## config.mk

```make
export PLATFORM = ihp-sg13g2
export DESIGN_NAME = bep_frame_parser
export DESIGN_NICKNAME = d
export VERILOG_FILES = /design/src/rtl/bep_pkg.sv /design/src/rtl/bep_checksum.sv /design/src/rtl/bep_frame_parser.sv
export SDC_FILE = /design/constraint.sdc
export NUM_CORES = 1
export LEC_CHECK = 0
export ABC_AREA = 1
export BUFFER_PORTS_ARGS = -buffer_cell sg13g2_buf_2
export CAP_MARGIN = 40
export CORE_MARGIN = 24
export CORE_UTILIZATION = 49
export DETAILED_ROUTE_END_ITERATION = 10
export GPL_ROUTABILITY_DRIVEN = 0
export PLACE_DENSITY = 0.77
export SETUP_SLACK_MARGIN = 0.2
export SLEW_MARGIN = 0
export SYNTH_ARGS = -nofsm -noshare
export SYNTH_HDL_FRONTEND = slang
export SYNTH_SLANG_ARGS = --single-unit
```

## constraint.sdc

```tcl
create_clock -name clk -period 2.28 [get_ports clk]
set_input_delay 0.684 -clock clk [delete_from_list [all_inputs] [get_ports clk]]
set_output_delay 0.684 -clock clk [all_outputs]
set_load 0.02 [all_outputs]
```

## src/rtl/bep_pkg.sv

```systemverilog
// Shared types and constants for the BEP frame parser.
package bep_pkg;

    typedef enum logic [1:0] {
        ST_IDLE    = 2'd0,
        ST_LEN     = 2'd1,
        ST_PAYLOAD = 2'd2,
        ST_CHECK   = 2'd3
    } bep_state_e;

    localparam int         BEP_MAX_LEN_DEFAULT = 15;
    localparam logic [7:0] BEP_CRC_POLY        = 8'h07;

endpackage

```

## src/rtl/bep_checksum.sv

```systemverilog
// One-byte checksum step: running XOR by default, CRC-8 (poly 0x07, MSB first)
// when BEP_CRC8_EN is defined.
module bep_checksum
    import bep_pkg::*;
(
    input  logic [7:0] csum_i,
    input  logic [7:0] byte_i,
    output logic [7:0] next_o
);

`ifdef BEP_CRC8_EN
    always_comb begin
        logic [7:0] c;
        c = csum_i ^ byte_i;
        for (int i = 0; i < 8; i++) begin
            c = c[7] ? ((c << 1) ^ BEP_CRC_POLY) : (c << 1);
        end
        next_o = c;
    end
`else
    assign next_o = csum_i ^ byte_i;
`endif

endmodule

```

## src/rtl/bep_frame_parser.sv

```systemverilog
// Parses LEN / PAYLOAD / CHECK byte frames into a readable payload buffer.
// Checksum flavour selected by BEP_CRC8_EN (see bep_checksum).
module bep_frame_parser
    import bep_pkg::*;
#(
    parameter int MAX_LEN = BEP_MAX_LEN_DEFAULT
) (
    input  logic       clk,
    input  logic       rst_n,
    input  logic       ena,
    input  logic       sof,
    input  logic       byte_valid,
    input  logic [7:0] byte_in,
    input  logic       halt,
    input  logic [3:0] rd_addr,
    output logic [7:0] rd_data,
    output logic [3:0] frame_len,
    output logic       frame_valid,
    output logic       frame_err,
    output logic       busy,
    output logic [1:0] dbg_state_o
);

    localparam logic [7:0] MAX_LEN_B = 8'(MAX_LEN);

    bep_state_e state_q, state_d;
    logic [3:0] count_q, count_d;
    logic [3:0] len_q, len_d;
    logic [3:0] flen_q, flen_d;
    logic [7:0] csum_q, csum_d;
    logic       fvalid_q, fvalid_d;
    logic       ferr_q, ferr_d;
    logic [7:0] buf_q [16];
    logic       wr_en;
    logic [7:0] csum_next;

    bep_checksum u_checksum (
        .csum_i (csum_q),
        .byte_i (byte_in),
        .next_o (csum_next)
    );

    always_comb begin
        state_d  = state_q;
        count_d  = count_q;
        len_d    = len_q;
        flen_d   = flen_q;
        csum_d   = csum_q;
        fvalid_d = fvalid_q;
        ferr_d   = ferr_q;
        wr_en    = 1'b0;
        // sof outranks byte_valid; halt and !ena freeze everything including sof.
        if (ena && !halt) begin
            if (sof) begin
                state_d  = ST_LEN;
                fvalid_d = 1'b0;
                ferr_d   = 1'b0;
                count_d  = 4'd0;
                csum_d   = 8'h00;
            end else if (byte_valid) begin
                case (state_q)
                    ST_LEN: begin
                        if (byte_in > MAX_LEN_B) begin
                            ferr_d  = 1'b1;
                            state_d = ST_IDLE;
                        end else begin
                            csum_d  = csum_next;
                            len_d   = byte_in[3:0];
                            state_d = (byte_in == 8'h00) ? ST_CHECK : ST_PAYLOAD;
                        end
                    end
                    ST_PAYLOAD: begin
                        wr_en   = 1'b1;
                        count_d = count_q + 4'd1;
                        csum_d  = csum_next;
                        if (count_q + 4'd1 == len_q) state_d = ST_CHECK;
                    end
                    ST_CHECK: begin
                        if (byte_in == csum_q) begin
                            fvalid_d = 1'b1;
                            flen_d   = len_q;
                        end else begin
                            ferr_d = 1'b1;
                        end
                        state_d = ST_IDLE;
                    end
                    default: ;
                endcase
            end
        end
    end

    always_ff @(posedge clk) begin
        if (!rst_n) begin
            state_q  <= ST_IDLE;
            count_q  <= 4'd0;
            len_q    <= 4'd0;
            flen_q   <= 4'd0;
            csum_q   <= 8'h00;
            fvalid_q <= 1'b0;
            ferr_q   <= 1'b0;
            for (int i = 0; i < 16; i++) buf_q[i] <= 8'h00;
        end else begin
            state_q  <= state_d;
            count_q  <= count_d;
            len_q    <= len_d;
            flen_q   <= flen_d;
            csum_q   <= csum_d;
            fvalid_q <= fvalid_d;
            ferr_q   <= ferr_d;
            if (wr_en) buf_q[count_q] <= byte_in;
        end
    end

    // Readback is masked by the last accepted length, not the frame in flight.
    assign rd_data     = (rd_addr < flen_q) ? buf_q[rd_addr] : 8'h00;
    assign frame_len   = flen_q;
    assign frame_valid = fvalid_q;
    assign frame_err   = ferr_q;
    assign busy        = (state_q != ST_IDLE);
    assign dbg_state_o = state_q;

endmodule

```

# Word-level counts from Yosys, hierarchy flattened

Memories as Yosys holds them, arrays and structs flattened.
Cells that the tools add are included.

Order comparisons: 2
Add/sub/neg operators: 1
Reduce and logical (&&, ||, !) cells: 19
Eq/ne operators: 9
Bitwise logic cells: 3
Muxes and demuxes: 34

Operators by type and width:

| kind                                                | number |
|---|---|
| two-way mux 8 bit                                   | 5 |
| two-way mux 1 bit                                   | 18 |
| two-way mux 4 bit                                   | 4 |
| case mux 8 bit (2 select lines)                     | 1 |
| AND reduction 5 bit                                 | 3 |
| inequality test 3 bit, second input constant        | 4 |
| AND reduction 4 bit                                 | 3 |
| nonzero test 2 bit                                  | 5 |
| equality test 8 bit                                 | 1 |
| > comparator 8 x 4 -> 1 bit, second input constant  | 1 |
| logical NOT 8 bit                                   | 1 |
| two-way mux 2 bit                                   | 4 |
| OR reduction 8 bit                                  | 1 |
| bitwise XOR 8 bit                                   | 1 |
| case mux 2 bit (3 select lines)                     | 1 |
| nonzero test 3 bit                                  | 2 |
| adder 4 x 1 -> 4 bit, second input constant         | 1 |
| equality test 2 bit, second input constant          | 2 |
| equality test 4 bit                                 | 1 |
| < comparator 4 bit                                  | 1 |
| nonzero test 4 bit                                  | 1 |
| AND reduction 3 bit                                 | 1 |
| equality test 2 x 1 -> 1 bit, second input constant | 1 |
| inverter 1 bit                                      | 2 |
| other kinds (3)                                     | 3 |

Output and inout port bits: 17
Bits in writable memories: 128
Input bits: 18
Logic and storage cells: 76
Bits in registers: 24
Memories: 1

Memories:

| memory | depth | width | rd ports | clocked after Yosys merged registers in | wr ports | line                   | RTL |
|---|---|---|---|---|---|---|---|
| buf_q  | 16    | 8     | 1        | 0                                       | 16       | bep_frame_parser.sv:33 | `logic [7:0] buf_q [16];` |

# Logic depth before layout (Yosys ltp)

Gate-level depths: netlist of run 1.

Word-level depth: 10
Depth in mapped cells: 11
Mapped depth without buffers: 11

# Cells and area by module

A second synthesis of run 1 with hierarchy kept.

Cells, all modules: 943
Area, all modules: 14230.3 µm²

Modules (own cells, without submodules):

| module           | times used | sequential area each (µm²) | area an instance (µm²) | cells each |
|---|---|---|---|---|
| bep_frame_parser | 1          | 7446.3                     | 14114.1                | 935 |
| bep_checksum     | 1          | 0.0                        | 116.1                  | 8 |

# Worst setup path before layout of run 1

Ideal clock, no wire load.

Path kind: input to output
Start: input port rd_addr[2]
End: output port rd_data[2]
Buffers on the path: 3
Stages on the path: 9
Arrival time: 1.450 ns
Path slack: 0.146 ns
Required time: 1.596 ns
Cells stage by stage: buf_1 > inv_1 > buf_2 > buf_1 > a21oi_1 > o21ai_1 > nand3_1 > nand3_1 > a21oi_1

Cells in the longest elaborated chain, start to end: 2
Elaborated cells on any way between the ends: 3
Classes of those cells: order compare (1); mux (1); memory (1)

RTL lines:

| what                                                           | line                    | RTL |
|---|---|---|
| from (decl)                                                    | bep_frame_parser.sv:15  | `input logic [3:0] rd_addr,` |
| memory read (16 x 8 bit) or < comparator 4 bit (tied branches) | --                      |  |
| two-way mux 8 bit (*)                                          | bep_frame_parser.sv:116 | `assign rd_data = (rd_addr < flen_q) ? buf_q[rd_addr] : 8'h00;` |
| to (decl)                                                      | bep_frame_parser.sv:16  | `output logic [7:0] rd_data,` |

Mark *: on every way between the ends. The rest lies on a longest branch, timed or not.

# Final worst setup path of run 1

Start: input port rd_addr[2]
End: output port rd_data[4]

Same word-level chain as after synthesis.

==> reports/metrics.yaml, run 1 <==
hold_buffers: 0
ys_warn_count: 1
crit_start: "rd_addr[2]"
slew-limit-headroom_pct: 88.30
powerDensity_nw_per_um2: 391.1
worst_pin_slew_ps: 293.5
dpl.hpwl_mm: 22.30
ys_seq_area_share_pct: 52.54
track_usage_pct: 8.497
netlist_instances: 932
yosysMostFrequentCell: "o21ai_1"
cts_tree: "done"
setup_viol: 4
fin_nets: 1220
drv_slew: 0
core-area_um2: 28260
die_w_um: 218.1
post-route-period-util_pct: 102.3
grt_max_degree: 17
hp-class: "reg -> reg"
post_dp_cell_area_um2: 15890
period_needed_ps: 2333
reg2reg_depth: 8
grt_pass1_wl_mm: 47.06
ant_nets: 0
wl_per_cell_um: 25.08
wirelength_mm: 30.29
violations: "max-fanout violations, negative setup slack"
grt_pass1_vias: 6949
yosys-top-cells-count: "210 x o21ai_1, 152 x dfrbpq_1, 151 x nand2_1, 94 x inv_1, 88 x a21oi_1"
numCtsBuffers: 49
clkLatencyLatePin_ps: 370
timing.rr.end: "buf_q[7][6]"
tapCellCount: 0
endpoint_kind: "output pin"
total_power_w: 0.007009
vias: 7070
slowest_stage: "o21ai_1"
r2r_setup_slack_ps: 690
fin_util_pct: 63.41
rows: 44
io_pins: 35
first_pass_iters: 4
ctsLongestPathBuffers: 3
hold_viol: 0
die_area_um2: 47550
reg2reg_from: "dbg_state_o[1]"
max-vdd-ir-drop_v: 0.009379
cpPeakStageDelay_ps: 170
clock-sinks: 152
overflow: 0
worst-setup-path-type: "in -> out"
antenna_found_initial: 0
fillers: 1411
worstPathRequired_ps: 1600
outcome: "finished, violations left"
fin_skew_ps: 7.032
routed_via_density: 5.853
fanout_violations: 1
area_delta_synth_final_pct: 26.44
fin_area_um2: 17920
clkSlewWorstSetupHoldPaths_ps: 20
critPathMostFrequentCell: "buf_16"
hold_depth: 2
die_y_um: 218.1
fin_hold_ws_ps: 284.4
hp-start: "buf_q[4][4]"
synth_ff_type: "dfrbpq_1"
crit_chain: "buf_16 > buf_16 > buf_16 > buf_16 > o21ai_1 > nand3_1 > o21ai_1 > nand2b_2 > a21oi_2 > buf_8"
start_util_pct: 50.15
netlist_area_um2: 14170
p_leak_nw: 767.6
synth_area_leader_cell: "dfrbpq_1"
synth.avg_cell_area_um2: 15.21
arrival_ps: 1650
synth_top_area_share_pct: 52.54
synth_seq_cells: 152
pre_cts_ws_ps: -291.5
cts-root-buf: "buf_8"
layout-drive-gt1-share_pct: 16.31
drc: 0
cap_violations: 0
worst_setup_path_start_kind: "input port"
synth.distinct_cells: 32
rsz0062_at_grt: "yes"
antennaDiodeCount: 0
synthTopCellsByArea: "dfrbpq_1 53%, o21ai_1 13%, nand2_1 7.7%"
max_freq_mhz: 428.7
crit_buf_inv: 5
fin_ws_ps: -52.82
hold-path-endpoint: "buf_q[4][4]"
io_buffers: 34
path_delay_family: "buffers and inverters"
path_max_fanout: 8
htreeDepth: 5
drt_iter0_markers: 454
-- how the worst max path moves through the flow --
stage	end	cells after the start	slack (ps)
3_5_place_dp	rd_data[5]	11	-290
2_1_floorplan	rd_data[4]	7	200
6_report	rd_data[4]	10	-50
5_1_grt	rd_data[4]	10	-110
4_1_cts	rd_data[3]	11	-9
3_3_place_gp	rd_data[1]	10	-40
-- what timing repair did --
item,CTS,global route
pin swaps,23,22
gates resized for setup,36,16
setup endpoints to repair,8,8
setup buffers,0,0
-- routing by layer --
metal   part of all wire (%)  wire length [um]  GRT usage, %
Metal2                    53             16010         22.05
Metal3                    42             12850         12.82
Metal4                   4.7              1422        0.1287
Metal5                0.0066                 2             0
-- sequential cells by signal, indices dropped and copies added, names as in the netlist --
| signal | flops |
|---|---|
| csum_q | 8 |
| len_q | 4 |
| count_q | 4 |
| frame_valid | 1 |
| buf_q | 128 |
| frame_len | 4 |
| frame_err | 1 |
| dbg_state_o | 2 |
-- worst reg2reg max path, stage by stage (launching register included) --
cell and delay, ps:
dfrbpq_1 190, buf_1 160, nand3_1 170, nor2_2 80
nand2_2 110, nor2_1 80, buf_1 260, nand2_2 240
o21ai_1 160
-- cell type report --
| class | count | area, um^2 | area share [%] |
|---|---|---|---|
| Clock buffer | 49 | 1504 | 8.394 |
| Inverter | 113 | 723.9 | 4.040 |
| Multi-Input combinational cell | 618 | 5587 | 31.18 |
| Tie cell | 152 | 1103 | 6.156 |
| Sequential cell | 152 | 7446 | 41.56 |
| Clock inverter | 8 | 43.55 | 0.2430 |
| Timing Repair Buffer | 116 | 1511 | 8.435 |
-- per-stage QoR --
| step | TNS [ps] | std cells |
|---|---|---|
| after CTS | -21.26 | 1208 |
| after global placement | -151.5 | 1149 |
| final | -120.7 | 1208 |
| after floorplan | 0 | 1083 |
| after detailed placement | -1977 | 1151 |
| after global routing | -495.8 | 1208 |
-- cell usage in the layout (no fill, tap or decap), drive strengths merged, types with 3 or more instances in the layout --
master	count
o21ai	210
nand3	58
and2	13
nor2b	12
dfrbpq	152
xnor2	9
nor2	39
nor3	15
a21oi	92
nand4	3
nand2	156
xor2	3
tiehi	152
inv	121
buf	165
-- power by group --
part,total [W],switching [W],internal [W]
combinational,0.000361,0.000234,0.000127
sequential,0.00363,0.00000395,0.00362
clock,0.00302,0.000929,0.00209
total,0.00701,0.00117,0.00584
-- kinds of logic (layout without fill, tap and decap cells) --
kind of cell | after synthesis | count (layout) | synth area share, %
AOI/OAI and AO/OA | 304 | 304 | 19.64
and+or+nand+nor | 302 | 302 | 17.82
buffers and inverters | 161 | 286 | 8.719
DFF | 152 | 152 | 52.54
xor gates and xnor gates | 12 | 12 | 1.229
other | 1 | 152 | 0.05121
No activity file was read; power rests on OpenSTA's default activity.
==> run 2, diff against run 1 <==
--- a/config.mk
+++ b/config.mk
@@ -12,6 +12,7 @@
 export CORE_UTILIZATION = 49
 export DETAILED_ROUTE_END_ITERATION = 10
 export GPL_ROUTABILITY_DRIVEN = 0
+export MAX_ROUTING_LAYER = Metal4
 export PLACE_DENSITY = 0.77
 export SETUP_SLACK_MARGIN = 0.2
 export SLEW_MARGIN = 0
==> reports/metrics.yaml, run 2 (same netlist as run 1, synthesis figures left out) <==
p_seq_share_pct: 51.8  # about the same
htreeDepth: 5  # unchanged
worstPathRequired_ps: 1600  # about the same
start_util_pct: 50.15  # unchanged
seqCellArea_um2: 7446  # unchanged
fin_skew_ps: 5.326  # -1.705 ps
layout_common_cells: "210 x o21ai_1, 152 x dfrbpq_1, 152 x tiehi, 151 x nand2_1, 100 x inv_1"
violations: "max-fanout violations, negative setup slack"
path_max_fanout: 8  # unchanged
fin_util_pct: 63.35  # about the same
top_layer_used: "Metal4"
p_switching_w: 0.001166  # -0.17%
cap_violations: 0  # unchanged
fin_ws_ps: -31.30  # +21.52 ps
hold_buffers: 0  # unchanged
grt_pass1_vias: 7008  # +0.85%
metal3_length_mm: 12.83  # -0.15%
hold_viol: 0  # unchanged
core-area_um2: 28260  # unchanged
layout-drive-gt1-share_pct: 16.39  # +0.083 points
drt_iter0_markers: 389  # -14%
final_common_cell: "o21ai_1"
hp-class: "reg -> reg"
fin_nets: 1220  # unchanged
rsz0062_at_grt: "yes"
worst_pin_slew_ps: 301.0  # +7.555 ps
max_flop_register: "buf_q"
vias: 7079  # +0.13%
first_pass_iters: 5  # +1
dpl.hpwl_mm: 22.30  # unchanged
pwr-share-comb_pct: 5.1  # about the same
metal4_length_mm: 1.451  # +2.0%
powerDensity_nw_per_um2: 391.2  # about the same
max_freq_mhz: 432.7  # +0.93%
cts-root-buf: "buf_8"
fanout_violations: 1  # unchanged
arrival_ps: 1630  # -20 ps
grt_max_degree: 17  # unchanged
grt_pass1_wl_mm: 47.12  # +0.12%
track_usage_pct: 11.77  # +3.3 points
critPathMostFrequentCell: "buf_16"
die_y_um: 218.1  # unchanged
fin_hold_ws_ps: 284.8  # +0.4210 ps
p_leak_nw: 767.4  # about the same
largest_reg_flops: 128  # unchanged
io_buffers: 34  # unchanged
period_needed_ps: 2311  # -21.52 ps
worst-setup-path-type: "in -> out"
largestRegisters: "buf_q x128, csum_q x8"
cpPeakStageDelay_ps: 160  # about the same
fin_area_um2: 17900  # about the same
overflow: 0  # unchanged
wirelength_mm: 30.29  # about the same
worst_setup_path_start_kind: "input port"
tapCellCount: 0  # unchanged
clock-sinks: 152  # unchanged
cell_internal_pwr_w: 0.005838  # about the same
endpoint_kind: "output pin"
wl_metal2_mm: 16.00  # about the same
clkLatencyLatePin_ps: 370  # about the same
ant_nets: 0  # unchanged
drc: 0  # unchanged
numCtsBuffers: 49  # unchanged
post_dp_cell_area_um2: 15890  # unchanged
crit_chain: "buf_16 > buf_16 > buf_16 > buf_16 > o21ai_1 > nand3_1 > o21ai_1 > nand2b_2 > a21oi_2 > buf_8"
wl_per_cell_um: 25.07  # about the same
max-vdd-ir-drop_v: 0.009374  # about the same
post-route-period-util_pct: 101.4  # -0.94 points
die_w_um: 218.1  # unchanged
antenna_found_initial: 0  # unchanged
area_delta_synth_final_pct: 26.33  # about the same
routed_via_density: 5.860  # +0.13%
antennaDiodeCount: 0  # unchanged
slowest_stage: "o21ai_1"
setup_viol: 5  # +1
ctsLongestPathBuffers: 3  # unchanged
pwr-share-clk_pct: 43.1  # about the same
clkSlewWorstSetupHoldPaths_ps: 20  # about the same
slew-limit-headroom_pct: 87.99  # -0.30 points
outcome: "finished, violations left"
drv_slew: 0  # unchanged
fillers: 1415  # +0.28%
swShare_pct: 16.64  # -0.019 points
io_pins: 35  # unchanged
multi_input_area_um2: 5592  # about the same
cts_tree: "done"
die_area_um2: 47550  # unchanged
rows: 44  # unchanged
[run 2: changes by cell type in the layout (fill, tap and decap cells not counted)]
cell	change
buf_2	+2
a21oi_1	-1
a21oi_2	+1
buf_4	-1
buf_8	-1
[run 2: critical path, delay by kind of cell]
family	cells	cell delay, ps
simple gates	2	270
compound gates	3	300
buf+inv	5	370
[run 2: metal layers]
metal   global-route usage, %  up-vias
Metal1                      -     3601
Metal2                  22.10     3223
Metal3                  12.73      255
Metal4                 0.1931        0
Metal5                      -        -
[run 2: layout make-up]
cell class	instances	area share, %
Clock buffer	49	8.401
Clock inverter	8	0.2432
Inverter	113	4.043
Multi-Input combinational cell	618	31.23
Sequential cell	152	41.59
Tie cell	152	6.161
Timing Repair Buffer	116	8.330
[run 2: worst paths after layout]
path	startpoint	endpoint	slack, ps	cells after the start
worst max-delay path	rd_addr[2]	rd_data[4]	-30	10
worst min-delay path	buf_q[4][4]	buf_q[4][4]	280	2
worst max register to register	dbg_state_o[1]	buf_q[7][6]	680	8
worst min register to register	buf_q[4][4]	buf_q[4][4]	280	2
[run 2: timing repair]
action	in CTS	in global routing
endpoints found under the setup margin	8	8
hold endpoints to repair	0	0
resized for setup	36	15
setup buffers	0	0
pin swaps	23	21
[run 2: power by group through the flow]
| stage | combinational, W | sequential, W | clock (W) |
|---|---|---|---|
| finish | 0.000361 | 0.00363 | 0.00302 |
| global route | 0.000393 | 0.00363 | 0.00315 |
| floorplan | 0.000199 | 0.00366 | 0 |
| detailed placement | 0.000311 | 0.00366 | 0 |
| global placement | 0.000306 | 0.00366 | 0 |
| CTS | 0.000341 | 0.00363 | 0.00303 |
[run 2: metrics by stage]
step           total power (W)  std cells  setup TNS (ps)  setup WS (ps)
2_1_floorplan         0.003856       1083               0          204.7
3_3_place_gp          0.003964       1149          -151.5         -38.11
3_5_place_dp          0.003968       1151           -1977         -291.5
4_1_cts               0.007000       1208          -21.26         -9.260
5_1_grt               0.007171       1208          -460.9         -96.21
6_report              0.007005       1208          -69.90         -31.30
==> run 3, diff against run 2 <==
==> constraint.sdc (replaced) <==
create_clock -name clk -period 2.7 [get_ports clk]
set_input_delay 0.81 -clock clk [delete_from_list [all_inputs] [get_ports clk]]
set_output_delay 0.81 -clock clk [all_outputs]
set_load 0.02 [all_outputs]
==> reports/metrics.yaml, run 3 (same netlist as run 1, synthesis figures left out) <==
largestRegisters: "buf_q x128, csum_q x8"
powerDensity_nw_per_um2: 335.8  # -14%
final_common_cell: "o21ai_1"
p_leak_nw: 777.4  # +1.3%
grt_pass1_vias: 6913  # -1.4%
outcome: "finished, violations left"
clkLatencyLatePin_ps: 370  # about the same
cts_tree: "done"
hp-start: "buf_q[14][6]"
drc: 0  # unchanged
layout_common_cells: "210 x o21ai_1, 152 x dfrbpq_1, 152 x tiehi, 151 x nand2_1, 98 x inv_1"
io_pins: 35  # unchanged
fanout_violations: 1  # unchanged
wl_per_cell_um: 25.72  # +2.6%
overflow: 0  # unchanged
antennaDiodeCount: 0  # unchanged
die_area_um2: 47550  # unchanged
dpl.hpwl_mm: 22.48  # +0.79%
wl_metal2_mm: 15.26  # -4.6%
die_w_um: 218.1  # unchanged
hold_depth: 2  # unchanged
clock-sinks: 152  # unchanged
rsz0062_at_grt: "yes"
violations: "max-fanout violations"
multi_input_area_um2: 5527  # -1.2%
wirelength_mm: 30.69  # +1.3%
routed_via_density: 5.924  # +1.1%
fin_hold_ws_ps: 287.5  # +2.664 ps
layout-drive-gt1-share_pct: 15.59  # -0.80 points
fin_nets: 1205  # -1.2%
fin_skew_ps: 8.035  # +2.708 ps
metal3_length_mm: 13.66  # +6.5%
grt_max_degree: 17  # unchanged
post-route-period-util_pct: 92.33
slew-limit-headroom_pct: 87.56  # -0.44 points
path_max_fanout: 8  # unchanged
metal4_length_mm: 1.761  # +21%
fillers: 1453  # +2.7%
antenna_found_initial: 0  # unchanged
ant_nets: 0  # unchanged
start_util_pct: 50.15  # unchanged
die_y_um: 218.1  # unchanged
max_flop_register: "buf_q"
max_freq_mhz: 401.1
crit_buf_inv: 4  # -1
drv_slew: 0  # unchanged
first_pass_iters: 4  # -1
max-vdd-ir-drop_v: 0.003722  # -60%
timing.rr.end: "buf_q[11][2]"
htreeDepth: 5  # unchanged
setup_viol: 0  # -5
worst_setup_path_start_kind: "input port"
cts-root-buf: "buf_8"
numCtsBuffers: 49  # unchanged
hold-path-endpoint: "buf_q[14][6]"
worst_pin_slew_ps: 312.0  # +10.94 ps
endpoint_kind: "output pin"
area_delta_synth_final_pct: 23.83
tapCellCount: 0  # unchanged
hp-class: "reg -> reg"
worstPathRequired_ps: 1890  # +290 ps
fin_util_pct: 62.10  # -1.3 points
hold_viol: 0  # unchanged
io_buffers: 34  # unchanged
core-area_um2: 28260  # unchanged
rows: 44  # unchanged
seqCellArea_um2: 7446  # unchanged
reg2reg_from: "dbg_state_o[0]"
ctsLongestPathBuffers: 3  # unchanged
track_usage_pct: 11.75  # -0.020 points
cpPeakStageDelay_ps: 150  # about the same
arrival_ps: 1680  # +50 ps
reg2reg_depth: 8  # unchanged
grt_pass1_wl_mm: 46.41  # -1.5%
path_delay_family: "buffers and inverters"
slowest_stage: "nand3_1"
period_needed_ps: 2493
cap_violations: 0  # unchanged
largest_reg_flops: 128  # unchanged
worst-setup-path-type: "in -> out"
r2r_setup_slack_ps: 1230  # +550 ps
drt_iter0_markers: 530  # +36%
vias: 7067  # -0.17%
clkSlewWorstSetupHoldPaths_ps: 20  # about the same
crit_chain: "buf_8 > buf_4 > buf_4 > a21oi_1 > o21ai_1 > nand3_1 > nand3_1 > a21oi_1 > buf_2"
==> run 3: metrics by stage <==
stage	setup TNS (ps)	instances	setup WS, ps	instance area [um^2]	power [W]
final	0	1193	207.0	17550	0.005893
after global placement	0	1136	21.05	15610	0.003327
after floorplan	0	1083	313.5	15270	0.003252
after detailed placement	-14.85	1136	-14.85	15610	0.003330
after global routing	0	1193	184.3	17550	0.006029
after CTS	0	1193	195.8	17310	0.005874
==> run 3: cell type report <==
type / count / share of cell area [%]
clock buffer: 49 / 8.571
clock inverter: 8 / 0.2481
inverter: 113 / 4.270
multi-input combinational: 618 / 31.49
sequential: 152 / 42.43
tie: 152 / 6.286
timing repair buffer: 101 / 6.700
==> run 3: where the power goes <==
part / total [W] / switching, W / internal [W]
logic: 0.000281 / 0.000191 / 0.0000901
registers: 0.00306 / 0.00000363 / 0.00306
clock network: 0.00255 / 0.000784 / 0.00176
==> run 3: how the worst max path moves through the flow <==
stage / start / endpoint / depth (start not counted)
2_1_floorplan: rd_addr[2] / rd_data[2] / 9
3_3_place_gp: rd_addr[2] / rd_data[5] / 10
3_5_place_dp: rd_addr[2] / rd_data[5] / 10
4_1_cts: rd_addr[2] / rd_data[5] / 10
5_1_grt: rd_addr[2] / rd_data[1] / 10
6_report: rd_addr[2] / rd_data[4] / 9
==> run 3: repair_timing <==
item / in CTS / in global routing
resized for setup: 41 / 31
endpoints found under the setup margin: 8 / 8
hold endpoints to repair: 0 / 0
pin swaps: 9 / 20
setup buffers: 0 / 0
hold buffers: 0 / 0
==> run 3: metal layers <==
layer   GRT usage [%]  up-vias  share of wire [%]
Metal1              -     3575                  -
Metal2          20.51     3232                 50
Metal3          13.62      260                 45
Metal4         0.5792        0                5.7
Metal5              -        -                  0
==> run 3: worst reg2reg max path, stage by stage, from the launching register on <==
cell	delay [ps]
dfrbpq_1	230
inv_2	90
nand3_1	150
nor2_2	80
nand2_2	110
nor2_1	80
buf_1	240
nand2_2	220
o21ai_1	140
